===== src/rtl/multi_channel_dual_slope_pwm.sv =====
`default_nettype none
// ============================================================================
//  Module      : multi_channel_dual_slope_pwm
//  Description : Multi-channel centre-aligned (dual-slope) PWM generator.
//                A single up/down counter is shared by all channels. Period
//                (TOP) and per-channel duty values are double-buffered and
//                take effect only at the period valley, so outputs never
//                glitch. Valley/peak sync pulses are aligned with pwm_out.
//  Revision    : 1.0 - initial release
// ============================================================================
module multi_channel_dual_slope_pwm #(
    parameter int RESOLUTION = 10,
    parameter int CHANNELS   = 4,
    parameter int CH_W       = (CHANNELS > 1) ? $clog2(CHANNELS) : 1
) (
    input  logic                  clk,
    input  logic                  rst,
    input  logic                  en,
    input  logic [RESOLUTION-1:0] top_in,
    input  logic                  duty_wr_en,
    input  logic [CH_W-1:0]       duty_wr_ch,
    input  logic [RESOLUTION:0]   duty_wr_data,
    output logic [CHANNELS-1:0]   pwm_out,
    output logic                  sync_valley,
    output logic                  sync_peak
);

    // Counter constants: the largest TOP and the value 1 (used both as the
    // counting step and as the floor for a requested TOP of 0).
    localparam logic [RESOLUTION-1:0] C_TOP_MAX = {RESOLUTION{1'b1}};
    localparam logic [RESOLUTION-1:0] C_ONE     = {{(RESOLUTION-1){1'b0}}, 1'b1};

    // Counting direction is a two-state machine: up from the valley, down
    // from the peak.
    typedef enum logic [0:0] {
        DIR_DOWN = 1'b0,
        DIR_UP   = 1'b1
    } dir_t;

    dir_t                  dir_q;
    dir_t                  dir_d;
    logic [RESOLUTION-1:0] cnt_q;
    logic [RESOLUTION-1:0] cnt_d;
    logic [RESOLUTION-1:0] top_act_q;
    logic [RESOLUTION-1:0] top_act_d;
    logic                  sync_valley_q;
    logic                  sync_valley_d;
    logic                  sync_peak_q;
    logic                  sync_peak_d;

    logic                  at_valley;
    logic                  at_peak;
    logic                  load_en;
    logic [RESOLUTION-1:0] top_clamped;

    // Period-boundary detection and the shadow-to-active load condition.
    // While halted the active registers track the shadows every cycle, so a
    // restart uses the newest values from its very first compare.
    always_comb begin
        at_valley   = (cnt_q == '0);
        at_peak     = (cnt_q == top_act_q);
        load_en     = at_valley || !en;
        top_clamped = (top_in == '0) ? C_ONE : top_in;
    end

    // Direction next-state and counter update; halting parks the counter at
    // the valley pointing up so restart resumes 0 -> 1.
    always_comb begin
        dir_d = dir_q;
        cnt_d = cnt_q;
        if (!en) begin
            dir_d = DIR_UP;
            cnt_d = '0;
        end else begin
            case (dir_q)
                DIR_UP: begin
                    if (at_peak) begin
                        dir_d = DIR_DOWN;
                    end
                end
                DIR_DOWN: begin
                    if (at_valley) begin
                        dir_d = DIR_UP;
                    end
                end
                default: dir_d = DIR_UP;
            endcase
            // The peak check wins regardless of current direction, and the
            // valley check forces up, so a stale direction can never push
            // the counter outside 0..top_act.
            if (at_peak) begin
                dir_d = DIR_DOWN;
            end else if (at_valley) begin
                dir_d = DIR_UP;
            end
            cnt_d = (dir_d == DIR_UP) ? (cnt_q + C_ONE) : (cnt_q - C_ONE);
        end
    end

    // Active TOP reload and registered sync pulses.
    always_comb begin
        top_act_d     = load_en ? top_clamped : top_act_q;
        sync_valley_d = en && at_valley;
        sync_peak_d   = en && at_peak;
    end

    // Shared counter, direction, active TOP and sync registers.
    always_ff @(posedge clk or posedge rst) begin
        if (rst) begin
            dir_q         <= DIR_UP;
            cnt_q         <= '0;
            top_act_q     <= C_TOP_MAX;
            sync_valley_q <= 1'b0;
            sync_peak_q   <= 1'b0;
        end else begin
            dir_q         <= dir_d;
            cnt_q         <= cnt_d;
            top_act_q     <= top_act_d;
            sync_valley_q <= sync_valley_d;
            sync_peak_q   <= sync_peak_d;
        end
    end

    assign sync_valley = sync_valley_q;
    assign sync_peak   = sync_peak_q;

    // Per-channel duty buffering and compare. Each channel owns its shadow,
    // active compare and output flop; only the counter is shared.
    for (genvar g = 0; g < CHANNELS; g++) begin : g_ch
        localparam logic [CH_W-1:0] C_IDX = CH_W'(g);

        logic [RESOLUTION:0] duty_sh_q;
        logic [RESOLUTION:0] duty_sh_d;
        logic [RESOLUTION:0] duty_act_q;
        logic [RESOLUTION:0] duty_act_d;
        logic                pwm_q;
        logic                pwm_d;

        // Shadow write, valley load (from the pre-edge shadow, so a write in
        // the valley cycle waits one more period) and the extended-width
        // compare that lets duty > TOP hold the output high.
        always_comb begin
            duty_sh_d = duty_sh_q;
            if (duty_wr_en && (duty_wr_ch == C_IDX)) begin
                duty_sh_d = duty_wr_data;
            end
            duty_act_d = load_en ? duty_sh_q : duty_act_q;
            pwm_d      = en && ({1'b0, cnt_q} < duty_act_q);
        end

        // Channel state registers.
        always_ff @(posedge clk or posedge rst) begin
            if (rst) begin
                duty_sh_q  <= '0;
                duty_act_q <= '0;
                pwm_q      <= 1'b0;
            end else begin
                duty_sh_q  <= duty_sh_d;
                duty_act_q <= duty_act_d;
                pwm_q      <= pwm_d;
            end
        end

        assign pwm_out[g] = pwm_q;
    end

endmodule
`default_nettype wire


===== config.mk =====
export PLATFORM = asap7
export DESIGN_NAME = multi_channel_dual_slope_pwm
export DESIGN_NICKNAME = d
export VERILOG_FILES = /design/src/rtl/multi_channel_dual_slope_pwm.sv
export SDC_FILE = /design/constraint.sdc
export NUM_CORES = 1
export LEC_CHECK = 0
export ABC_AREA = 1
export CORE_MARGIN = 0.5
export CORE_UTILIZATION = 52
export CORNER = TC
export CTS_CLUSTER_SIZE = 16
export DETAILED_ROUTE_END_ITERATION = 8
export DONT_BUFFER_PORTS = 1
export GPL_TIMING_DRIVEN = 1
export PLACE_DENSITY = 0.74
export SYNTH_ARGS = -nofsm -noshare
export SYNTH_HDL_FRONTEND = slang
export SYNTH_SLANG_ARGS = --single-unit

===== constraint.sdc =====
# times in ps, capacitances in fF
create_clock -name clk -period 920 [get_ports clk]
set_input_delay 92 -clock clk [delete_from_list [all_inputs] [get_ports clk]]
set_output_delay 92 -clock clk [all_outputs]
set_load 1 [all_outputs]

==> summary.md, run 1 <==
| Metric | Value |
|---|---|
| Status | completed |
| HP Class | in -> reg |
| First-pass GRT wire length | between 2000 and 2500 um |
| Via count | 5,404 |
| Post-synthesis sequential area ratio | 0.487 |
| Nets | 748 |
| CP max stage cell | DFFASRHQNx1 |
| Most repeated library cell on the critical path | NAND2x1 |
| FP Rows | 48 |
| Fmax | 1970 MHz |
| CTS sink cnt | about 120 |
| RSZ-0062 raised after global routing | false |
| Max stage delay on crit path | 101 ps |
| Drt drc | 0 |
| Worst setup SP type | register |
| Die width | 14.1 um |
| R2R Path End | g_ch[0].duty_act_q[2] |
| I/O Buffers | 0 |
| Vert. Die Dim | between 10 and 15 um |
| R2r worst-path depth | 9 |
| DR WL M4 | 120 um |
| Final WL | between 1000 and 1500 um |
| Worst-path cell chain | NAND2x1 -> NOR2x1 -> NAND2x2 -> INVx1 -> NAND2x1 -> NAND2x1 -> BUFx6f -> NAND2x1 -> OA21x2 |
| Critical Path AT | 570 ps |
| Final min period | 507 ps |
| Post-synth top area share | 0.487 |
| Die Footprint | 199 sq um |
| CTS tree | done |
| Number of buffers created by CTS | 17 |
| Starting density of the core | 0.528 |
| M3 Routed Length | 738 um |
| Setup crit end kind | register |
| Highest fanout seen on the critical path | 83 |
| Area occupied by registers | 43.6 sq um |
| Overflow after GRT | 0 |
| Max-slew violations | 0 |
| Yosys cell types | 38 |
| Fraction of layout cells with a size suffix above 1 | 0.158 |
| Vias in the first global route | between 4,000 and 5,000 |
| Most frequent cells in the layout | DFFASRHQNx1 (115), TIEHIx1 (115), NOR2x1 (91) |
| Drt via density | 6.52 |
| CTS HTree Levels | 4 |
| Max VDD drop | around 1.4 mV |
| Final hold viol count | 0 |
| Clock skew | 4.97 ps |
| Final core utilization | 0.589 |
| Avg Cell Area, Syn | between 0.1 and 0.15 sq um |
| IO Pins | 33 |
| Area growth from synthesis to layout | 11.6% |
| Fill count | 850 |
| Routed WL per cell | 1.79 um |
| Hold endpoint | g_ch[0].pwm_q |
| Gate Count Post-Synth | slightly above 600 |
| Synthesized flop and latch total | 115 |
| Worst Path Required | just under 1000 ps |
| ANT nets after route | 0 |
| Deepest clock path buffer count | 2 |
| Uppermost routed layer | M5 |
| Worst-margin pin slew | 261 ps |
| Max_slew headroom | 0.183 |
| Gpl congestion | 0.556 |
| Fin Setup TNS | 0 ps |
| Pwr Density | 4360 mW/mm^2 |
| RR Startpoint | cnt_q[8] |
| Synth warn | 1 |
| Endpoints failing setup | 0 |
| Final period utilization | 0.551 |
| Hold path startpoint | en |
| WS Path Type | reg -> reg |
| Multi-input gate area | 38.4 sq um |
| Lkg Pwr | around 63 nW |
| Top post-synthesis cells by area | DFFASRHQNx1 (49%), NOR2x1 (8.9%), AO21x1 (8.1%) |
| Antenna fix cells | 0 |
| Largest net degree at the start of global routing | 84 |
| Mapped Area | 89.4 sq um |
| WL M2 | 597 um |
| Worst-Skew Late Latency | roughly 83 ps |
| Largest area contributor in the netlist | DFFASRHQNx1 |
| Reg2reg setup slack | 413 ps |
| Gr usage total | 0.0981 |
| Max_cap viols | 0 |
| Core Region | 169 sq um |
| Hold Path Depth | 2 |
| Post-DP HPWL | 1060 um |
| Clock-pin slew on the worst setup and hold paths | 15 ps |
| Root Driver | BUFx4 |
| First-pass DRT Iterations | 4 |
| Iter 0 DRT Violations | roughly 140 |
==> power by group <==
part / internal [W] / switching [W] / total [W]
combinational: 0.0000450 / 0.0000491 / 0.0000941
clock: 0.0000951 / 0.0000697 / 0.000165
sequential: 0.000154 / 0.0000221 / 0.000176
==> per-stage QoR <==
stage / std cells / hold slack [ps] / instance area (sq um) / power, W / setup slack (ps)
2_1_floorplan: 732 / 61.7 / 94.4 / 0.000264 / 373
3_3_place_gp: 796 / 68.1 / 94.4 / 0.000270 / 475
3_5_place_dp: 796 / 69.0 / 94.4 / 0.000272 / 468
4_1_cts: 828 / 0.530 / 99.7 / 0.000436 / 462
5_1_grt: 829 / 2.44 / 99.8 / 0.000449 / 416
6_report: 829 / 7.23 / 99.8 / 0.000435 / 413
==> critical path, delay by kind of cell, from the launching register on <==
| kind | cells | cell delay [ps] |
|---|---|---|
| AND/OR/NAND/NOR | 6 | 210 |
| flip-flops | 1 | 101 |
| buffers and inverters | 2 | 70 |
| AO/OA/AOI/OAI | 1 | 28 |
==> logic make-up after synthesis <==
group / after synthesis / synth area share
AOI/OAI and AO/OA: 174 / 0.202
and+or+nand+nor: 169 / 0.175
buffers and inverters: 130 / 0.0827
DFF: 115 / 0.487
xor gates and xnor gates: 24 / 0.0440
adders and majority gates: 5 / 0.00815
other: 1 / 0.000489
==> worst max path at each step <==
stage,cells after the start,from,end
2_1_floorplan,1,rst,dir_q
3_3_place_gp,8,cnt_q[8],g_ch[0].duty_act_q[5]
3_5_place_dp,8,cnt_q[8],g_ch[0].duty_act_q[5]
4_1_cts,8,cnt_q[8],g_ch[0].duty_act_q[5]
5_1_grt,9,cnt_q[8],g_ch[0].duty_act_q[2]
6_report,9,cnt_q[8],g_ch[0].duty_act_q[2]
==> area by class of cell <==
type,instances,area share
multi-input combinational,372,0.385
sequential,115,0.437
tie,115,0.0504
clock buffer,20,0.0393
clock inverter,12,0.0140
tap,96,0.0281
inverter,96,0.0433
timing repair buffer,3,0.00307
==> registers in the layout, indices dropped and copies added (netlist names) <==
name             count
g_ch.duty_act_q     44
g_ch.duty_sh_q      44
cnt_q               10
top_act_q           10
g_ch.pwm_q           4
dir_q                1
sync_peak            1
sync_valley          1
==> synth_stat cells <==
library cell / number
NOR2x2: 6
OR3x1: 2
NAND2x2: 1
AND3x1: 7
MAJx2: 4
INVx3: 1
INVx2: 4
NOR2x1: 91
NAND3x1: 2
INVx1: 91
OA22x2: 2
OA211x2: 4
AO221x1: 4
BUFx4f: 2
TIEHIx1: 1
AND2x2: 5
FAx1: 1
OAI21x1: 19
AND2x4: 4
AO21x1: 83
OR5x1: 1
NAND2x1: 48
OA21x2: 30
XOR2x1: 6
AOI221x1: 1
BUFx12f: 1
OR4x1: 1
AND4x2: 1
AOI22x1: 7
DFFASRHQNx1: 115
XOR2x2: 18
AO22x1: 7
BUFx2: 23
AO32x1: 1
BUFx3: 4
BUFx6f: 4
AOI21x1: 13
OAI22x1: 3
==> routing by layer <==
layer | GRT usage | vias up
M1 | - | 2044
M2 | 0.239 | 3091
M3 | 0.189 | 242
M4 | 0.0320 | 27
M5 | 0.0249 | 0
M6 | 0 | 0
M7 | 0 | -
==> repair_timing <==
item	in CTS	in global routing
setup buffers	0	0
hold endpoints to repair	0	1
hold buffers	0	1
gates resized for setup	0	0
Power figures use the tool's default switching activity.
==> inputs of run 2 (changes only) <==
==> constraint.sdc (replaced) <==
# times in ps, capacitances in fF
create_clock -name clk -period 520 [get_ports clk]
set_input_delay 52 -clock clk [delete_from_list [all_inputs] [get_ports clk]]
set_output_delay 52 -clock clk [all_outputs]
set_load 1 [all_outputs]
==> summary.md, run 2 (synthesis results as in run 1) <==
| Metric | Value |
|---|---|
| Fmax | 2290 MHz (+16%) |
| Sequential power share | 0.399 (-0.006) |
| IO Pins | 33 (unchanged) |
| Worst setup SP type | register |
| Drt drc | 0 (unchanged) |
| RSZ-0062 raised after global routing | false |
| Overflow after GRT | 0 (unchanged) |
| Max stage delay on crit path | 91 ps (-10 ps) |
| Status | completed |
| Post-DP HPWL | 1120 um (+5.0%) |
| Largest registers | g_ch.duty_act_q: 44 flops, g_ch.duty_sh_q: 44 flops |
| Gr usage total | 0.104 (+0.00635) |
| Max_cap viols | 0 (unchanged) |
| Vias in the first global route | 5,465 (+11%) |
| Lkg Pwr | 67.8 nW (+7.7%) |
| ANT nets after route | 0 (unchanged) |
| Final period utilization | 0.839 (+0.288) |
| Critical Path AT | 499 ps (-71 ps) |
| Worst Path Required | 582 ps (-400 ps) |
| Highest fanout seen on the critical path | 11 (-87%) |
| CTS tree | done |
| Most frequent cells in the layout | DFFASRHQNx1 (115), TIEHIx1 (115), NOR2x1 (91) |
| R2r worst-path depth | 13 (+4) |
| HP Class | in -> async |
| Clock skew | 5.99 ps (+1.02 ps) |
| Fin Setup TNS | 0 ps (unchanged) |
| Core Region | 169 sq um (unchanged) |
| Total setup buffers inserted after CTS | 0 (unchanged) |
| Cell count along the critical path | 13 (+4) |
| P_sw | 0.000256 W (+82%) |
| Final hold viol count | 0 (unchanged) |
| Fill count | 883 (+3.9%) |
| Die Footprint | 199 sq um (unchanged) |
| Internal power | 0.000522 W (+78%) |
| Iter 0 DRT Violations | 122 (-15%) |
| First-pass GRT wire length | 2610 um (+7.9%) |
| Deepest clock path buffer count | 2 (unchanged) |
| Max_slew headroom | 0.316 (+0.133) |
| Starting density of the core | 0.528 (unchanged) |
| Buf/Inv on CP | 3 (+1) |
| Number of buffers created by CTS | 17 (unchanged) |
| Pwr Density | 7470 mW/mm^2 (+71%) |
| Vert. Die Dim | 14.1 um (unchanged) |
| Fraction of layout cells with a size suffix above 1 | 0.223 (+0.0647) |
| Delay-heaviest family, CP | compound AO/OA/AOI/OAI gates |
| CTS sink cnt | 115 (unchanged) |
| First-pass DRT Iterations | 4 (unchanged) |
| Via count | 5,681 (+5.1%) |
| Worst Setup SP | cnt_q[7] |
| Gpl congestion | 0.556 (about the same) |
| Largest net degree at the start of global routing | 68 (-19%) |
| Clock power share | 0.365 (-0.014) |
| Worst-Skew Late Latency | 84 ps (about the same) |
| Post-CTS Resized | 0 (unchanged) |
| Final WL | 1560 um (+5.2%) |
| FP Rows | 48 (unchanged) |
| Max-slew violations | 0 (unchanged) |
| Nets | 809 (+8.2%) |
| R2R Path End | cnt_q[9] |
| Endpoints failing setup | 0 (unchanged) |
| Final min period | 436 ps (-71.0 ps) |
| Setup crit end kind | register |
| Pwr Total | 0.000778 W (+79%) |
| Root Driver | BUFx4 |
| Die width | 14.1 um (unchanged) |
| Routed WL per cell | 1.75 um (-2.0%) |
| RR Startpoint | cnt_q[7] |
| Antenna fix cells | 0 (unchanged) |
| Max VDD drop | 2.49 mV (+80%) |
| Reg2reg setup slack | 84 ps (-329 ps) |
| Fin area | 104 sq um (+4.5%) |
| Clock-pin slew on the worst setup and hold paths | 15 ps (about the same) |
| Post-placement cell area | 95.1 sq um (+0.77%) |
| CTS HTree Levels | 4 (unchanged) |
| Worst-margin pin slew | 219 ps (-42.5 ps) |
| Sw Ratio | 0.329 (+0.00490) |
| Worst-path cell chain | XOR2x1 -> NOR2x1 -> AND2x4 -> INVx2 -> OAI21x1 -> BUFx3 -> XOR2x2 -> INVx2 -> NOR2x2 -> AOI21x1 -> OAI21x1 -> AND2x4 -> NOR2x2 |
| Area growth from synthesis to layout | 16.6% |
| WS Path Type | reg -> reg |
| Power share of the combinational group | 0.236 (+0.020) |
| I/O Buffers | 0 (unchanged) |
| Drt via density | 6.38 (-2.1%) |
| CP max stage cell | DFFASRHQNx1 |
| CTS Hold Bufs | 55 (+55) |
run 2: cell types whose count changed in the layout (fill, tap and decap cells not counted), sizes merged:
cell / change
BUF: +60
INV: +1
run 2: worst register-to-register path, stage by stage (launching register included):
cell and delay (ps):
DFFASRHQNx1 91, XOR2x1 42, NOR2x1 16, AND2x4 24
INVx2 8, OAI21x1 57, BUFx3 46, XOR2x2 33
INVx2 16, NOR2x2 17, AOI21x1 20, OAI21x1 16
AND2x4 23, NOR2x2 9
run 2: per-stage QoR:
stage          worst slack (ps)  hold slack, ps   util  cells
2_1_floorplan              12.7            59.9      -    732
3_3_place_gp               97.5            51.5  0.562    803
3_5_place_dp               87.0            51.4  0.562    803
4_1_cts                    83.4            1.71  0.616    890
5_1_grt                    67.5           0.534  0.616    890
6_report                   83.6            3.97  0.616    890
run 2: per-layer routing:
layer  share of wire  global-route usage  wire length, um  up-vias
M1                 -                   -                -     2165
M2              0.39               0.251              603     3208
M3              0.51               0.213              802      284
M4             0.087              0.0294              135       24
M5             0.011              0.0194               17        0
M6                 0                   0                0        0
M7                 0                   0                0        -
run 2: power groups by stage:
stage	logic (W)	registers [W]	clock network, W
floorplan	0.000157	0.000309	0
global placement	0.000166	0.000315	0
detailed placement	0.000169	0.000315	0
CTS	0.000183	0.000311	0.000287
global route	0.000194	0.000314	0.000296
finish	0.000184	0.000311	0.000284
run 2: worst max path at each step:
stage / slack, ps / to
after floorplan: 13 / dir_q
after global placement: 98 / cnt_q[5]
after detailed placement: 87 / cnt_q[6]
after global routing: 67 / cnt_q[9]
after CTS: 83 / cnt_q[9]
final: 84 / cnt_q[9]
run 2: layout make-up:
type	count	area, sq um	area share
inverters	96	4.32	0.0414
multi-input cells	372	38.4	0.368
clock inverters	13	1.44	0.0138
flip-flops and latches	115	43.6	0.418
clock buffers	19	3.72	0.0357
well taps	96	2.80	0.0268
tie cells	115	5.03	0.0482
repair buffers	64	4.97	0.0477
==> inputs of run 3 (changes only) <==
==> constraint.sdc (replaced) <==
# times in ps, capacitances in fF
create_clock -name clk -period 407 [get_ports clk]
set_input_delay 40.7 -clock clk [delete_from_list [all_inputs] [get_ports clk]]
set_output_delay 40.7 -clock clk [all_outputs]
set_load 1 [all_outputs]
==> summary.md, run 3 (synthesis results as in run 1) <==
| Metric | Value |
|---|---|
| Worst setup SP type | register |
| Final period utilization | 0.943 (+0.104) |
| Pwr Total | 0.00102 W (+30%) |
| Nets | 841 (+4.0%) |
| Max VDD drop | 3.98 mV (+60%) |
| Fin Setup TNS | 0 ps (unchanged) |
| Drt drc | 0 (unchanged) |
| Root Driver | BUFx4 |
| Fraction of layout cells with a size suffix above 1 | 0.253 (+0.0301) |
| CTS Hold Bufs | 79 (+44%) |
| Most frequent cells in the layout | DFFASRHQNx1 (115), TIEHIx1 (115), NOR2x1 (91) |
| HP Class | in -> async |
| Iter 0 DRT Violations | 125 (+2.5%) |
| Deepest clock path buffer count | 2 (unchanged) |
| Setup crit end kind | register |
| Fill count | 833 (-5.7%) |
| IO Pins | 33 (unchanged) |
| Routed WL per cell | 1.73 um (-1.3%) |
| Vert. Die Dim | 14.1 um (unchanged) |
| Largest net degree at the start of global routing | 65 (-4.4%) |
| CTS HTree Levels | 4 (unchanged) |
| CTS sink cnt | 115 (unchanged) |
| R2R Path End | cnt_q[7] |
| Reg2reg setup slack | 23 ps (-60 ps) |
| Die Footprint | 199 sq um (unchanged) |
| WS Path Type | reg -> reg |
| Core Region | 169 sq um (unchanged) |
| Max-slew violations | 0 (unchanged) |
| RR Startpoint | cnt_q[6] |
| CTS tree | done |
| Clock-pin slew on the worst setup and hold paths | 16 ps (about the same) |
| Critical Path AT | 447 ps (-52 ps) |
| Area growth from synthesis to layout | 20.2% |
| Post-DP HPWL | 1110 um (-0.92%) |
| Vias in the first global route | 5,600 (+2.5%) |
| ANT nets after route | 0 (unchanged) |
| Die width | 14.1 um (unchanged) |
| Worst-Skew Late Latency | 84 ps (about the same) |
| Gr usage total | 0.106 (+0.00136) |
| Max_slew headroom | 0.316 (+0.000373) |
| Starting density of the core | 0.528 (unchanged) |
| R2r worst-path depth | 12 (-1) |
| Clock skew | 5.59 ps (-0.402 ps) |
| Pwr Density | 9440 mW/mm^2 (+27%) |
| First-pass DRT Iterations | 3 (-1) |
| I/O Buffers | 0 (unchanged) |
| Final WL | 1590 um (+2.2%) |
| First-pass GRT wire length | 2650 um (+1.4%) |
| Number of buffers created by CTS | 17 (unchanged) |
| Largest registers | g_ch.duty_act_q: 44 flops, g_ch.duty_sh_q: 44 flops |
| Status | completed |
| Lkg Pwr | 71.2 nW (+5.0%) |
| Final hold viol count | 0 (unchanged) |
| Via count | 5,855 (+3.1%) |
| Total setup buffers inserted after CTS | 0 (unchanged) |
| FP Rows | 48 (unchanged) |
| Gpl congestion | 0.568 (+2.2%) |
| Overflow after GRT | 0 (unchanged) |
| Post-CTS Resized | 0 (unchanged) |
| Endpoints failing setup | 0 (unchanged) |
| Antenna fix cells | 0 (unchanged) |
| Highest fanout seen on the critical path | 9 (-2) |
| Final min period | 384 ps (-52.6 ps) |
| Final core utilization | 0.635 (+0.0191) |
| Drt via density | 6.35 (-0.51%) |
| Worst-margin pin slew | 219 ps (-0.119 ps) |
| Max_cap viols | 0 (unchanged) |
| RSZ-0062 raised after global routing | false |
| Fmax | 2610 MHz (+14%) |
| Worst Path Required | 470 ps (-112 ps) |
-- run 3: cell count changes in the layout (fill, tap and decap cells not counted), sizes merged --
cell / change
BUF: +32
CKINVDC: +3
INV: -3
-- run 3: area by class of cell --
| class | count | area (sq um) | area share |
|---|---|---|---|
| sequential | 115 | 43.6 | 0.405 |
| tap | 96 | 2.80 | 0.0260 |
| tie | 115 | 5.03 | 0.0468 |
| clock inverter | 13 | 2.23 | 0.0207 |
| multi-input combinational | 372 | 38.4 | 0.357 |
| clock buffer | 19 | 3.78 | 0.0351 |
| inverter | 96 | 4.32 | 0.0401 |
| timing repair buffer | 96 | 7.36 | 0.0685 |
-- run 3: how the worst max path moves through the flow --
stage | start | end | slack (ps)
3_5_place_dp | cnt_q[7] | cnt_q[7] | 28
2_1_floorplan | cnt_q[4] | cnt_q[8] | 36
5_1_grt | cnt_q[6] | cnt_q[7] | 11
6_report | cnt_q[6] | cnt_q[7] | 23
4_1_cts | cnt_q[6] | cnt_q[7] | 24
3_3_place_gp | cnt_q[7] | cnt_q[7] | 36
-- run 3: metrics by stage --
stage	instance area (sq um)	setup WS, ps	hold WS, ps	std cells
2_1_floorplan	94.4	36.2	48.6	732
3_3_place_gp	95.7	35.9	40.6	811
3_5_place_dp	95.7	28.5	40.2	811
4_1_cts	108	24.1	7.04	922
5_1_grt	108	11.3	7.22	922
6_report	108	23.2	11.3	922
-- run 3: report_power, final --
part,internal (W),total [W],switching (W)
Sequential,0.000348,0.000395,0.0000466
Clock,0.000213,0.000381,0.000169
Combinational,0.000118,0.000240,0.000122
Total,0.000679,0.00102,0.000337
-- run 3: per-layer routing --
layer / wire, um / global-route usage / up-vias
M1: - / - / 2227
M2: 590 / 0.245 / 3286
M3: 840 / 0.220 / 311
M4: 139 / 0.0284 / 31
M5: 23 / 0.0245 / 0
M6: 0 / 0 / 0
M7: 0 / 0 / -
-- run 3: worst max-delay path, stage by stage (launching register included) --
cell	delay [ps]
DFFASRHQNx1	72
XOR2x1	34
NOR2x1	15
AND2x4	23
INVx2	7
OAI21x1	36
BUFx3	43
XOR2x2	35
NOR2x1	24
AND2x4	23
AOI21x1	13
AND2x4	25
NOR2x2	9
